### src/rtl/mem_wb_stage.sv
// Memory/writeback stage: ALU results pass straight to the register file write port,
// loads/stores run as single AHB-Lite transfers with alignment, error and timeout handling.
//   state  | meaning
//   IDLE   | ready for EX; ALU ops write back next cycle, misaligned ops flag mem_err
//   ADDR   | AHB address phase (NONSEQ), held while HREADY is low
//   DATA   | AHB data phase, counting HREADY-low cycles toward WAIT_LIMIT
module mem_wb_stage #(
  parameter int unsigned WAIT_LIMIT = 16
) (
  input  logic        clk,
  input  logic        reset,
  input  logic        ex_valid,
  output logic        ex_ready,
  input  logic        ex_is_load,
  input  logic        ex_is_store,
  input  logic [2:0]  ex_funct3,
  input  logic [31:0] ex_addr,
  input  logic [31:0] ex_store_data,
  input  logic [31:0] ex_alu_result,
  input  logic [4:0]  ex_rd_sel,
  input  logic        ex_reg_write,
  output logic [31:0] HADDR,
  output logic [1:0]  HTRANS,
  output logic        HWRITE,
  output logic [2:0]  HSIZE,
  output logic [31:0] HWDATA,
  input  logic [31:0] HRDATA,
  input  logic        HREADY,
  input  logic        HRESP,
  output logic        wb_en,
  output logic        reg_write,
  output logic [4:0]  rd_sel,
  output logic [31:0] wb_data,
  output logic        mem_err
);

  typedef enum logic [1:0] {
    S_IDLE,
    S_ADDR,
    S_DATA
  } state_t;

  localparam logic [7:0] WAIT_LIMIT8 = 8'(WAIT_LIMIT);

  state_t      state_q, state_d;
  logic [31:0] addr_q, addr_d;
  logic [2:0]  funct3_q, funct3_d;
  logic        is_store_q, is_store_d;
  logic [31:0] hwdata_q, hwdata_d;
  logic [4:0]  rd_q, rd_d;
  logic        rw_q, rw_d;
  logic [7:0]  wait_cnt_q, wait_cnt_d;
  logic        wb_en_q, wb_en_d;
  logic        reg_write_q, reg_write_d;
  logic [4:0]  rd_sel_q, rd_sel_d;
  logic [31:0] wb_data_q, wb_data_d;
  logic        mem_err_q, mem_err_d;

  logic        misaligned;
  logic [31:0] store_lanes;
  logic [7:0]  ld_byte;
  logic [15:0] ld_half;
  logic [31:0] ld_value;
  logic [7:0]  wait_inc;

  // Unsupported funct3 encodings are rejected the same way as misaligned accesses.
  always_comb begin
    misaligned = 1'b1;
    case (ex_funct3)
      3'b000, 3'b100: misaligned = 1'b0;
      3'b001, 3'b101: misaligned = ex_addr[0];
      3'b010:         misaligned = |ex_addr[1:0];
      default:        misaligned = 1'b1;
    endcase
  end

  always_comb begin
    store_lanes = ex_store_data;
    case (ex_funct3[1:0])
      2'b00:   store_lanes = {4{ex_store_data[7:0]}};
      2'b01:   store_lanes = {2{ex_store_data[15:0]}};
      default: store_lanes = ex_store_data;
    endcase
  end

  always_comb begin
    ld_byte = HRDATA[7:0];
    case (addr_q[1:0])
      2'b00: ld_byte = HRDATA[7:0];
      2'b01: ld_byte = HRDATA[15:8];
      2'b10: ld_byte = HRDATA[23:16];
      2'b11: ld_byte = HRDATA[31:24];
    endcase
    ld_half = addr_q[1] ? HRDATA[31:16] : HRDATA[15:0];
    ld_value = HRDATA;
    case (funct3_q)
      3'b000:  ld_value = {{24{ld_byte[7]}}, ld_byte};
      3'b100:  ld_value = {24'b0, ld_byte};
      3'b001:  ld_value = {{16{ld_half[15]}}, ld_half};
      3'b101:  ld_value = {16'b0, ld_half};
      default: ld_value = HRDATA;
    endcase
  end

  assign wait_inc = wait_cnt_q + 8'd1;

  always_comb begin
    state_d     = state_q;
    addr_d      = addr_q;
    funct3_d    = funct3_q;
    is_store_d  = is_store_q;
    hwdata_d    = hwdata_q;
    rd_d        = rd_q;
    rw_d        = rw_q;
    wait_cnt_d  = wait_cnt_q;
    wb_en_d     = 1'b0;
    reg_write_d = reg_write_q;
    rd_sel_d    = rd_sel_q;
    wb_data_d   = wb_data_q;
    mem_err_d   = 1'b0;

    case (state_q)
      S_IDLE: begin
        if (ex_valid) begin
          if (ex_is_load || ex_is_store) begin
            if (misaligned) begin
              mem_err_d   = 1'b1;
              reg_write_d = 1'b0;
            end else begin
              addr_d     = ex_addr;
              funct3_d   = ex_funct3;
              is_store_d = ex_is_store;
              hwdata_d   = store_lanes;
              rd_d       = ex_rd_sel;
              rw_d       = ex_reg_write;
              state_d    = S_ADDR;
            end
          end else begin
            wb_en_d     = 1'b1;
            reg_write_d = ex_reg_write;
            rd_sel_d    = ex_rd_sel;
            wb_data_d   = ex_alu_result;
          end
        end
      end
      S_ADDR: begin
        if (HREADY) begin
          state_d    = S_DATA;
          wait_cnt_d = 8'd0;
        end
      end
      S_DATA: begin
        if (HREADY) begin
          state_d = S_IDLE;
          if (HRESP) begin
            mem_err_d   = 1'b1;
            reg_write_d = 1'b0;
          end else begin
            wb_en_d     = 1'b1;
            rd_sel_d    = rd_q;
            reg_write_d = is_store_q ? 1'b0 : rw_q;
            if (!is_store_q) wb_data_d = ld_value;
          end
        end else if (wait_inc == WAIT_LIMIT8) begin
          state_d     = S_IDLE;
          mem_err_d   = 1'b1;
          reg_write_d = 1'b0;
        end else begin
          wait_cnt_d = wait_inc;
        end
      end
      default: state_d = S_IDLE;
    endcase
  end

  always_ff @(posedge clk) begin
    if (reset) begin
      state_q     <= S_IDLE;
      addr_q      <= 32'b0;
      funct3_q    <= 3'b0;
      is_store_q  <= 1'b0;
      hwdata_q    <= 32'b0;
      rd_q        <= 5'b0;
      rw_q        <= 1'b0;
      wait_cnt_q  <= 8'b0;
      wb_en_q     <= 1'b0;
      reg_write_q <= 1'b0;
      rd_sel_q    <= 5'b0;
      wb_data_q   <= 32'b0;
      mem_err_q   <= 1'b0;
    end else begin
      state_q     <= state_d;
      addr_q      <= addr_d;
      funct3_q    <= funct3_d;
      is_store_q  <= is_store_d;
      hwdata_q    <= hwdata_d;
      rd_q        <= rd_d;
      rw_q        <= rw_d;
      wait_cnt_q  <= wait_cnt_d;
      wb_en_q     <= wb_en_d;
      reg_write_q <= reg_write_d;
      rd_sel_q    <= rd_sel_d;
      wb_data_q   <= wb_data_d;
      mem_err_q   <= mem_err_d;
    end
  end

  assign ex_ready  = (state_q == S_IDLE);
  assign HTRANS    = (state_q == S_ADDR) ? 2'b10 : 2'b00;
  assign HADDR     = addr_q;
  assign HWRITE    = is_store_q;
  assign HSIZE     = {1'b0, funct3_q[1:0]};
  assign HWDATA    = hwdata_q;
  assign wb_en     = wb_en_q;
  assign reg_write = reg_write_q;
  assign rd_sel    = rd_sel_q;
  assign wb_data   = wb_data_q;
  assign mem_err   = mem_err_q;

endmodule

### config.mk
export PLATFORM = ihp-sg13g2
export DESIGN_NAME = mem_wb_stage
export DESIGN_NICKNAME = d
export VERILOG_FILES = /design/src/rtl/mem_wb_stage.sv
export SDC_FILE = /design/constraint.sdc
export NUM_CORES = 1
export LEC_CHECK = 0
export BUFFER_PORTS_ARGS = -buffer_cell sg13g2_buf_1
export CELL_PAD_IN_SITES_DETAIL_PLACEMENT = 1
export CELL_PAD_IN_SITES_GLOBAL_PLACEMENT = 2
export CORE_MARGIN = 22
export CORE_UTILIZATION = 34
export DETAILED_ROUTE_END_ITERATION = 16
export GPL_ROUTABILITY_DRIVEN = 0
export HOLD_SLACK_MARGIN = 0.05
export PLACE_DENSITY = 0.91
export RECOVER_POWER = 25
export SLEW_MARGIN = 20
export SYNTH_ARGS = -nofsm -noshare
export SYNTH_HDL_FRONTEND = slang
export SYNTH_SLANG_ARGS = --single-unit
export TNS_END_PERCENT = 1
### constraint.sdc
create_clock -name clk -period 2.5 [get_ports clk]
set_input_delay 0.125 -clock clk [delete_from_list [all_inputs] [get_ports clk]]
set_output_delay 0.125 -clock clk [all_outputs]
set_load 0.03 [all_outputs]
==> flow_summary.yaml, run 1 <==
routing:
  metal3WireLength_um: 17800
  drc: 0
  detail_route.wl_per_cell_um: 29.7
  wl_metal2_um: 20600
  dr.pass1.iters: 7
  ant_nets: 0
  drt_iter0_markers: 299
  vias_per_cell: 5.42
  num_vias: 7094
  wl_um: 38900
  wl_metal4_um: 459
synthesis:
  synth_top_area_share_pct: 50.2
  synth_ff_type: "dfrbpq_1"
  ys_top_cells_by_area: "dfrbpq_1, nand2_1, a21oi_1, mux2_1, a21o_1"
  yosysSeqAreaShare_pct: 50.2
  netlist_area_um2: 12100
  synthDistinctLibCells: 31
  yosysTopAreaCell: "dfrbpq_1"
  yosys_warnings: 1
  synthCells: 768
  ys_ff_latch: 124
  syn_area_per_cell_um2: 15.8
pwr:
  p_leak_nw: 1040
  combinationalPowerShare_pct: 9.6
  switching_power_mw: 1.15
  p_per_area_nw_per_um2: 338
  power.total_mw: 6.09
  power.internal_mw: 4.94
  clockPowerShare_pct: 44.0
  worst_ir_drop_vdd_uv: 8700
  p_sw_share_pct: 18.9
  seqPwrFrac_pct: 46.5
cells_and_area:
  area_growth_pct: 48.8
  final_nets: 1452
  fin_util_pct: 51.7
  fillCellCount: 2437
  drive_above_1_share_pct: 4.20
  antenna_cells: 0
  final_area_um2: 18000
status:
  failed_checks: "max-fanout violations"
  status: "finished, violations left"
clock_tree:
  clock_latency_ps: 380
  path_clk_slew_ps: 20
  clock_sinks: 124
  clk_path_buf_depth: 3
  cts_tree: "built"
  numCtsBuffers: 49
  cts_setup_buffers: 0
  holdBufCountCts: 102
  root_buffer: "buf_8"
  ctsResizeCount: 0
  htree_levels: 5
timing:
  holdWs_ps: 66.7
  slew_headroom_pct: 78.5
  hold_viol_final: 0
  rsz0062_at_grt: "no"
  worst_pin_slew_ps: 539
  drv_fanout: 1
  setup_tns_ps: 0
  fin_crit_ps: 1990
  fin_skew_ps: 21.6
  max_freq_mhz: 503
  slew_viol_final: 0
  finalSetupViolCount: 0
  min_period_over_period_pct: 79.6
critical_path:
  cp.arrival_ps: 2230
  setup.worst_path.end_class: "flop"
  cp_num_buf_inv: 5
  crit_fanout: 8
  worst-path-stages: 9
  cp-start-kind: "flop"
  worstSetupPathType: "reg2reg"
  r2r_cells: 9
  crit_top_cell: "buf_1"
  max_stage_delay_ps: 400
  crit_slowest_cell: "dlygate4sd3_1"
  crit_chain: "nand3b_1, or2_1, buf_1, buf_1, buf_1, buf_1, a221oi_1, dlygate4sd3_1, a21o_1"
  path_delay_family: "buffers and inverters"
  critPathRequiredTime_ps: 2750
global_routing:
  grt.overflow.total: 0
  grt_pass1_vias: 7756
  antenna_found_initial: 0
  grt_usage_pct: 9.53
  grt_pass1_wl_um: 58300
  grt_max_degree: 17
floorplan:
  start_util_pct: 34.7
  ios: 255
  die_area_um2: 54100
  tap_cells: 0
  floorplan.rows: 49
  fp.dieW_um: 233
  core_area_um2: 34900
  die_h_um: 233
placement:
  dpl.hpwl_um: 30000
  port_buffers: 252
  placed_cell_area_um2: 14700
min_path:
  hold_path.class: "in2reg"
  min_delay_path_depth: 4
job:
  drv_cap: 0
[power by group through the flow]
stage | combinational, mW | clock (mW) | sequential [mW]
final | 0.585 | 2.68 | 2.83
after global routing | 0.642 | 2.82 | 2.84
after CTS | 0.574 | 2.71 | 2.83
after detailed placement | 0.476 | 0 | 2.85
after global placement | 0.469 | 0 | 2.85
after floorplan | 0.231 | 0 | 2.91
[tightest hold or removal path: stages]
cell      delay (ps)
buf_1             50
nand2_1           50
a221oi_1          80
a21o_1            80
[cell families after synthesis]
kind of cell | share of synthesized area (%)
other | 0.120
AO/OA/AOI/OAI | 18.8
multiplexers | 4.50
buffers and inverters | 6.06
AND/OR/NAND/NOR | 20.3
flip-flops | 50.2
[placed cells by master, fill, tap and decap left out, drive strengths merged]
cell / n
a21o: 35
a21oi: 114
a221oi: 27
a22oi: 11
and2: 5
and4: 2
buf: 378
dfrbpq: 124
dlygate4sd3: 107
inv: 18
mux2: 30
nand2: 170
nand2b: 2
nand3: 4
nand3b: 3
nand4: 3
nor2: 60
nor2b: 23
nor3: 30
nor4: 3
o21ai: 30
or2: 2
or3: 1
or4: 2
tiehi: 124
tielo: 2
[flip-flops by register name (all words and copies together), names as in the netlist]
signal      cells
HWDATA         32
reg_write       1
rd_sel          5
wb_en           1
wb_data        32
HWRITE          1
mem_err         1
HADDR          32
wait_cnt_q      8
state_q         2
rd_q            5
rw_q            1
funct3_q        3
[layer usage]
metal,share of wire [%],up-vias,global-route usage [%]
Metal1,-,3698,-
Metal5,0.080,-,0
Metal2,53,3285,23.5
Metal3,46,106,15.5
Metal4,1.2,5,0
[synth_stat cells, types with 21 or more instances]
master and number:
buf_1 42, buf_2 21, a221oi_1 27, nand2_1 170, nor3_1 30, o21ai_1 30
dfrbpq_1 124, nor2_1 57, mux2_1 30, a21o_1 35, a21oi_1 112, nor2b_1 22
[final cells by class]
cell class / count / area [µm²] / share of cell area (%)
Sequential cell: 124 / 6070 / 33.7
Tie cell: 126 / 914 / 5.08
Clock buffer: 49 / 1500 / 8.36
Multi-Input combinational cell: 557 / 5270 / 29.3
Clock inverter: 4 / 21.8 / 0.121
Timing Repair Buffer: 436 / 4140 / 23.0
Inverter: 14 / 76.2 / 0.423
[metrics by stage]
stage,setup WS (ps),std cells
after floorplan,1260,892
after global placement,894,1150
after detailed placement,806,1150
after CTS,565,1305
after global routing,296,1310
final,511,1310
[final timing paths]
kind / slack, ps / end / from
worst min register to register: 300 / HADDR[4] / HADDR[4]
worst max-delay path: 510 / wb_data[17] / state_q[1]
worst min-delay path: 70 / wb_data[25] / ex_alu_result[25]
worst max register to register: 510 / wb_data[17] / state_q[1]
(Power assumes the default switching activity.)
==> inputs of run 2 (changes only) <==
ABC_AREA = 1   (was not set)
CORE_UTILIZATION = 28   (was 34)
PLACE_DENSITY = 0.82   (was 0.91)
clock period = 1.81 ns   (was 2.5 ns; I/O delays follow)
==> run 2 against run 1 <==
  * The run still ends with max-fanout violations unresolved
  * Global-route usage down 0.88 points
  * Critical path depth grew 1
  * Critical path type unchanged
  * Power increased by 43%
  * Highest routed layer is now Metal4
  * Via count grew 5.6%
==> flow_summary.yaml, run 2 <==
timing:
  hold_viol_final: 0
  finalSetupViolCount: 0
  worst_pin_slew_ps: 410
  fin_skew_ps: 5.45
  setup_tns_ps: 0
  drv_fanout: 1
  rsz0062_at_grt: "no"
  worst_slack_ps: 178
  min_period_over_period_pct: 90.2
  slew_viol_final: 0
  holdWs_ps: 77.8
  max_freq_mhz: 613
  fin_crit_ps: 1630
  slew_headroom_pct: 83.7
cells_and_area:
  drive_above_1_share_pct: 5.81
  area_growth_pct: 52.1
  antenna_cells: 0
  layout_common_cells: "buf_1, a21oi_1, o21ai_1"
  final_nets: 1537
  fillCellCount: 3060
  fin_util_pct: 43.4
  layout.cells.most_common: "buf_1"
clock_tree:
  cts_tree: "built"
  numCtsBuffers: 49
  clk_path_buf_depth: 3
  root_buffer: "buf_8"
  path_clk_slew_ps: 30
  clock_sinks: 124
  clock_latency_ps: 370
  cts_setup_buffers: 0
  htree_levels: 5
critical_path:
  critPathRequiredTime_ps: 2050
  crit_fanout: 8
  cp.arrival_ps: 1870
  crit_slowest_cell: "dfrbpq_1"
  cp-start-kind: "flop"
  setup.worst_path.end_class: "flop"
  crit_chain: "inv_1, nor2_1, inv_2, o21ai_1, nand2_2, inv_2, buf_1, buf_2, o21ai_1, a21oi_1"
  max_stage_delay_ps: 200
  worstSetupPathType: "reg2reg"
synthesis:
  yosysTopAreaCell: "dfrbpq_1"
  synth_top_area_share_pct: 50.3
  netlist_top_cells_count: "a21oi_1, o21ai_1, dfrbpq_1"
  yosysSeqAreaShare_pct: 50.3
  synthCells: 817
  synth_ff_type: "dfrbpq_1"
  netlist_area_um2: 12100
  syn_area_per_cell_um2: 14.8
  ys_top_cells_by_area: "dfrbpq_1, a21oi_1, o21ai_1, nand2_1, inv_1"
  yosysMostFrequentCell: "a21oi_1"
  synthDistinctLibCells: 29
  yosys_warnings: 1
  ys_ff_latch: 124
placement:
  dpl.hpwl_um: 31200
  port_buffers: 252
  place_worst_setup_slack_ps: 174
status:
  status: "finished, violations left"
  failed_checks: "max-fanout violations"
job:
  drv_cap: 0
pwr:
  power.total_mw: 8.72
  worst_ir_drop_vdd_uv: 5800
  p_leak_nw: 1480
  p_per_area_nw_per_um2: 475
floorplan:
  fp.dieW_um: 252
  tap_cells: 0
  die_area_um2: 63300
  core_area_um2: 42300
  floorplan.rows: 54
  ios: 255
  die_h_um: 252
  start_util_pct: 28.5
routing:
  num_vias: 7489
  vias_per_cell: 5.37
  detail_route.wl_per_cell_um: 29.6
  drc: 0
  wl_um: 41300
  wl_metal2_um: 22700
  drt_iter0_markers: 295
  wl_metal4_um: 688
  ant_nets: 0
  metal3WireLength_um: 17900
  dr.pass1.iters: 4
global_routing:
  metal4_usage_pct: 0.0700
  top_usage_layer: "Metal2"
  grt_max_degree: 17
  grt_usage_pct: 8.65
  grtUsagemetal3_pct: 13.3
  grt_pass1_wl_um: 61100
  antenna_found_initial: 0
  grt.overflow.total: 0
  grt_pass1_vias: 8100
  use_metal2_pct: 22.3
min_path:
  hold_path.class: "in2reg"
==> run 2: cell types whose count changed in the layout (fill, tap and decap cells not counted), moves of 36 or more <==
| cell | previous run | this run |
|---|---|---|
| a21oi_1 | 112 | 169 |
| inv_1 | 18 | 88 |
| nand2_1 | 170 | 67 |
| nand3_1 | 4 | 40 |
| o21ai_1 | 30 | 127 |
==> run 2: worst max-delay path: cells and delay by family (launching register included) <==
family	cells	cell delay (ps)
AO/OA/AOI/OAI	3	300
buffers and inverters	5	660
flip-flops	1	200
AND/OR/NAND/NOR	2	330
==> run 2: timing repair <==
| item | 4_1_cts | 5_1_grt |
|---|---|---|
| hold buffers | 120 | 0 |
| resized for setup | 0 | 4 |
| setup endpoints to repair | 0 | 14 |
| endpoints found under the hold margin | 112 | 0 |
==> run 2: layout make-up <==
class | count | area, µm² | area share [%]
timing repair buffer | 465 | 4470 | 24.4
clock inverter | 4 | 21.8 | 0.119
multi-input combinational | 537 | 4850 | 26.4
sequential | 124 | 6070 | 33.1
tie | 126 | 914 | 4.98
inverter | 90 | 515 | 2.81
clock buffer | 49 | 1500 | 8.19
==> run 2: worst paths after layout <==
path / cells past startpoint / from / slack (ps) / to
worst max-delay path: 10 / state_q[1] / 180 / wb_data[8]
worst min-delay path: 5 / HRDATA[19] / 80 / wb_data[19]
worst max register to register: 10 / state_q[1] / 180 / wb_data[8]
worst min register to register: 2 / HADDR[8] / 280 / HADDR[8]
==> run 2: kinds of logic (layout without fill, tap and decap cells) <==
family	Yosys count	in the layout	synth area share [%]
multiplexers	1	1	0.150
other	2	126	0.120
AND/OR/NAND/NOR	211	211	14.6
flip-flops	124	124	50.3
AO/OA/AOI/OAI	325	325	25.4
buffers and inverters	154	608	9.34
==> run 2: power breakdown <==
part | total [mW] | switching [mW] | internal, mW
combinational | 0.991 | 0.605 | 0.386
clock | 3.73 | 1.11 | 2.62
sequential | 4.00 | 0.0647 | 3.93
==> run 2: metal layers <==
| metal | vias to the layer above | part of all wire [%] |
|---|---|---|
| Metal1 | 3883 | - |
| Metal2 | 3532 | 55 |
| Metal3 | 74 | 43 |
| Metal4 | 0 | 1.7 |
| Metal5 | - | 0 |
==> run 2: per-stage QoR <==
| step | area [µm²] | instances |
|---|---|---|
| floorplan | 13000 | 941 |
| global placement | 14900 | 1222 |
| detailed placement | 14900 | 1222 |
| CTS | 18300 | 1395 |
| global route | 18400 | 1395 |
| finish | 18400 | 1395 |
==> inputs of run 3 (changes only) <==
CORE_UTILIZATION = 31   (was 28)
PLACE_DENSITY = 0.86   (was 0.82)
clock period = 1.6 ns   (was 1.81 ns; I/O delays follow)
==> run 3 against run 2 <==
  * The run still ends with max-fanout violations unresolved
  * Largest cell class unchanged
  * Wire length shrank 1.6%
  * Sequential cell count stayed put
  * Highest routed layer unchanged
  * Clock power grew 13%
  * Worst setup slack got worse by 36 ps
  * First-iteration DRC count up 6.4%
  * Combinational power rose by 15%
==> flow_summary.yaml, run 3 (synthesis gave the netlist of run 2 again) <==
global_routing:
  grt_pass1_wl_um: 61000
  grt.overflow.total: 0
  antenna_found_initial: 0
  grt_pass1_vias: 8243
  grt_usage_pct: 9.26
  grt_max_degree: 17
cells_and_area:
  drive_above_1_share_pct: 5.89
  area_growth_pct: 53.8
  layout.cells.most_common: "buf_1"
  layout_common_cells: "buf_1, a21oi_1, o21ai_1, dlygate4sd3_1"
  final_area_um2: 18600
  antenna_cells: 0
  final_nets: 1551
critical_path:
  r2r_cells: 10
  cp.arrival_ps: 1700
  setup.worst_path.end_class: "flop"
  crit_fanout: 8
  critPathRequiredTime_ps: 1840
  worstSetupPathType: "in2reg"
  cp-start-kind: "input pin"
routing:
  metal3WireLength_um: 17600
  num_vias: 7538
  ant_nets: 0
  maxUsedRoutingLayer: "Metal4"
  dr.pass1.iters: 4
  detail_route.wl_per_cell_um: 28.8
  drc: 0
  wl_metal4_um: 783
  vias_per_cell: 5.35
  wl_um: 40600
  drt_iter0_markers: 314
  wl_metal2_um: 22200
floorplan:
  floorplan.rows: 52
  ios: 255
  die_h_um: 241
  core_area_um2: 38700
  die_area_um2: 58200
  tap_cells: 0
  start_util_pct: 31.2
  fp.dieW_um: 241
clock_tree:
  clock_latency_ps: 370
  clk_path_buf_depth: 3
  cts_tree: "built"
  root_buffer: "buf_8"
  htree_levels: 5
  numCtsBuffers: 49
  path_clk_slew_ps: 20
  clock_sinks: 124
timing:
  rsz0062_at_grt: "no"
  worst_pin_slew_ps: 411
  slew_headroom_pct: 83.6
  hold_viol_final: 0
  max_freq_mhz: 686
  finalSetupViolCount: 0
  min_period_over_period_pct: 91.2
  fin_crit_ps: 1460
  slew_viol_final: 0
  setup_tns_ps: 0
  fin_skew_ps: 9.33
  drv_fanout: 1
pwr:
  p_per_area_nw_per_um2: 533
  worst_ir_drop_vdd_uv: 8380
  p_leak_nw: 1250
min_path:
  min_delay_path_depth: 5
  hold_path.class: "in2reg"
status:
  failed_checks: "max-fanout violations"
  status: "finished, violations left"
job:
  drv_cap: 0
placement:
  port_buffers: 252
  dpl.hpwl_um: 30500
  placed_cell_area_um2: 15000
## run 3: cell count changes in the layout (fill, tap and decap cells not counted)
cell	before	now
buf_8	33	35
nand2_2	9	10
nand2_1	67	66
dlygate4sd3_1	120	127
buf_2	6	5
buf_1	339	345
## run 3: worst paths after layout
path | start | to | slack (ps)
worst max-delay path | ex_is_store | wb_data[24] | 140
worst min-delay path | HRDATA[6] | wb_data[6] | 70
worst max register to register | state_q[1] | wb_data[24] | 150
worst min register to register | HADDR[4] | HADDR[4] | 280
## run 3: layout make-up
cell class	count	area [µm²]
timing repair buffer	479	4670
sequential	124	6070
fill	2758	20100
multi-input combinational	537	4850
inverter	90	515
clock inverter	4	21.8
tie	126	914
clock buffer	49	1500
## run 3: worst max-delay path, cell delays in order
cell           delay (ps)
dlygate4sd3_1         350
buf_1                  80
nor2_1                170
inv_1                 100
nand2_1                60
nor2b_1               120
nand2_2               140
inv_2                 130
buf_8                 110
buf_1                 160
o21ai_1                90
a21oi_1                80
## run 3: what timing repair did
item,CTS,global route
gates resized for setup,0,1
setup endpoints to repair,0,4
hold buffers,127,0
endpoints found under the hold margin,114,0
setup buffers,0,0
## run 3: routing by layer
layer / up-vias / global-route usage (%)
Metal1: 3902 / -
Metal2: 3525 / 23.8
Metal3: 111 / 14.2
Metal4: 0 / 0.165
Metal5: - / 0
## run 3: stage by stage
step	power (mW)	worst slack [ps]	util [%]	hold slack [ps]	instances
3_3_place_gp	5.45	207	38.6	273	1229
4_1_cts	9.91	144	48.0	51.4	1409
2_1_floorplan	5.11	421	-	204	941
6_report	9.89	141	48.0	65.6	1409
3_5_place_dp	5.47	169	38.6	277	1229
5_1_grt	10.2	11.3	48.0	61.5	1409
## run 3: report_power, final
part	internal, mW	switching [mW]
clock	2.97	1.26
sequential	4.45	0.0694
combinational	0.454	0.687
total	7.87	2.02
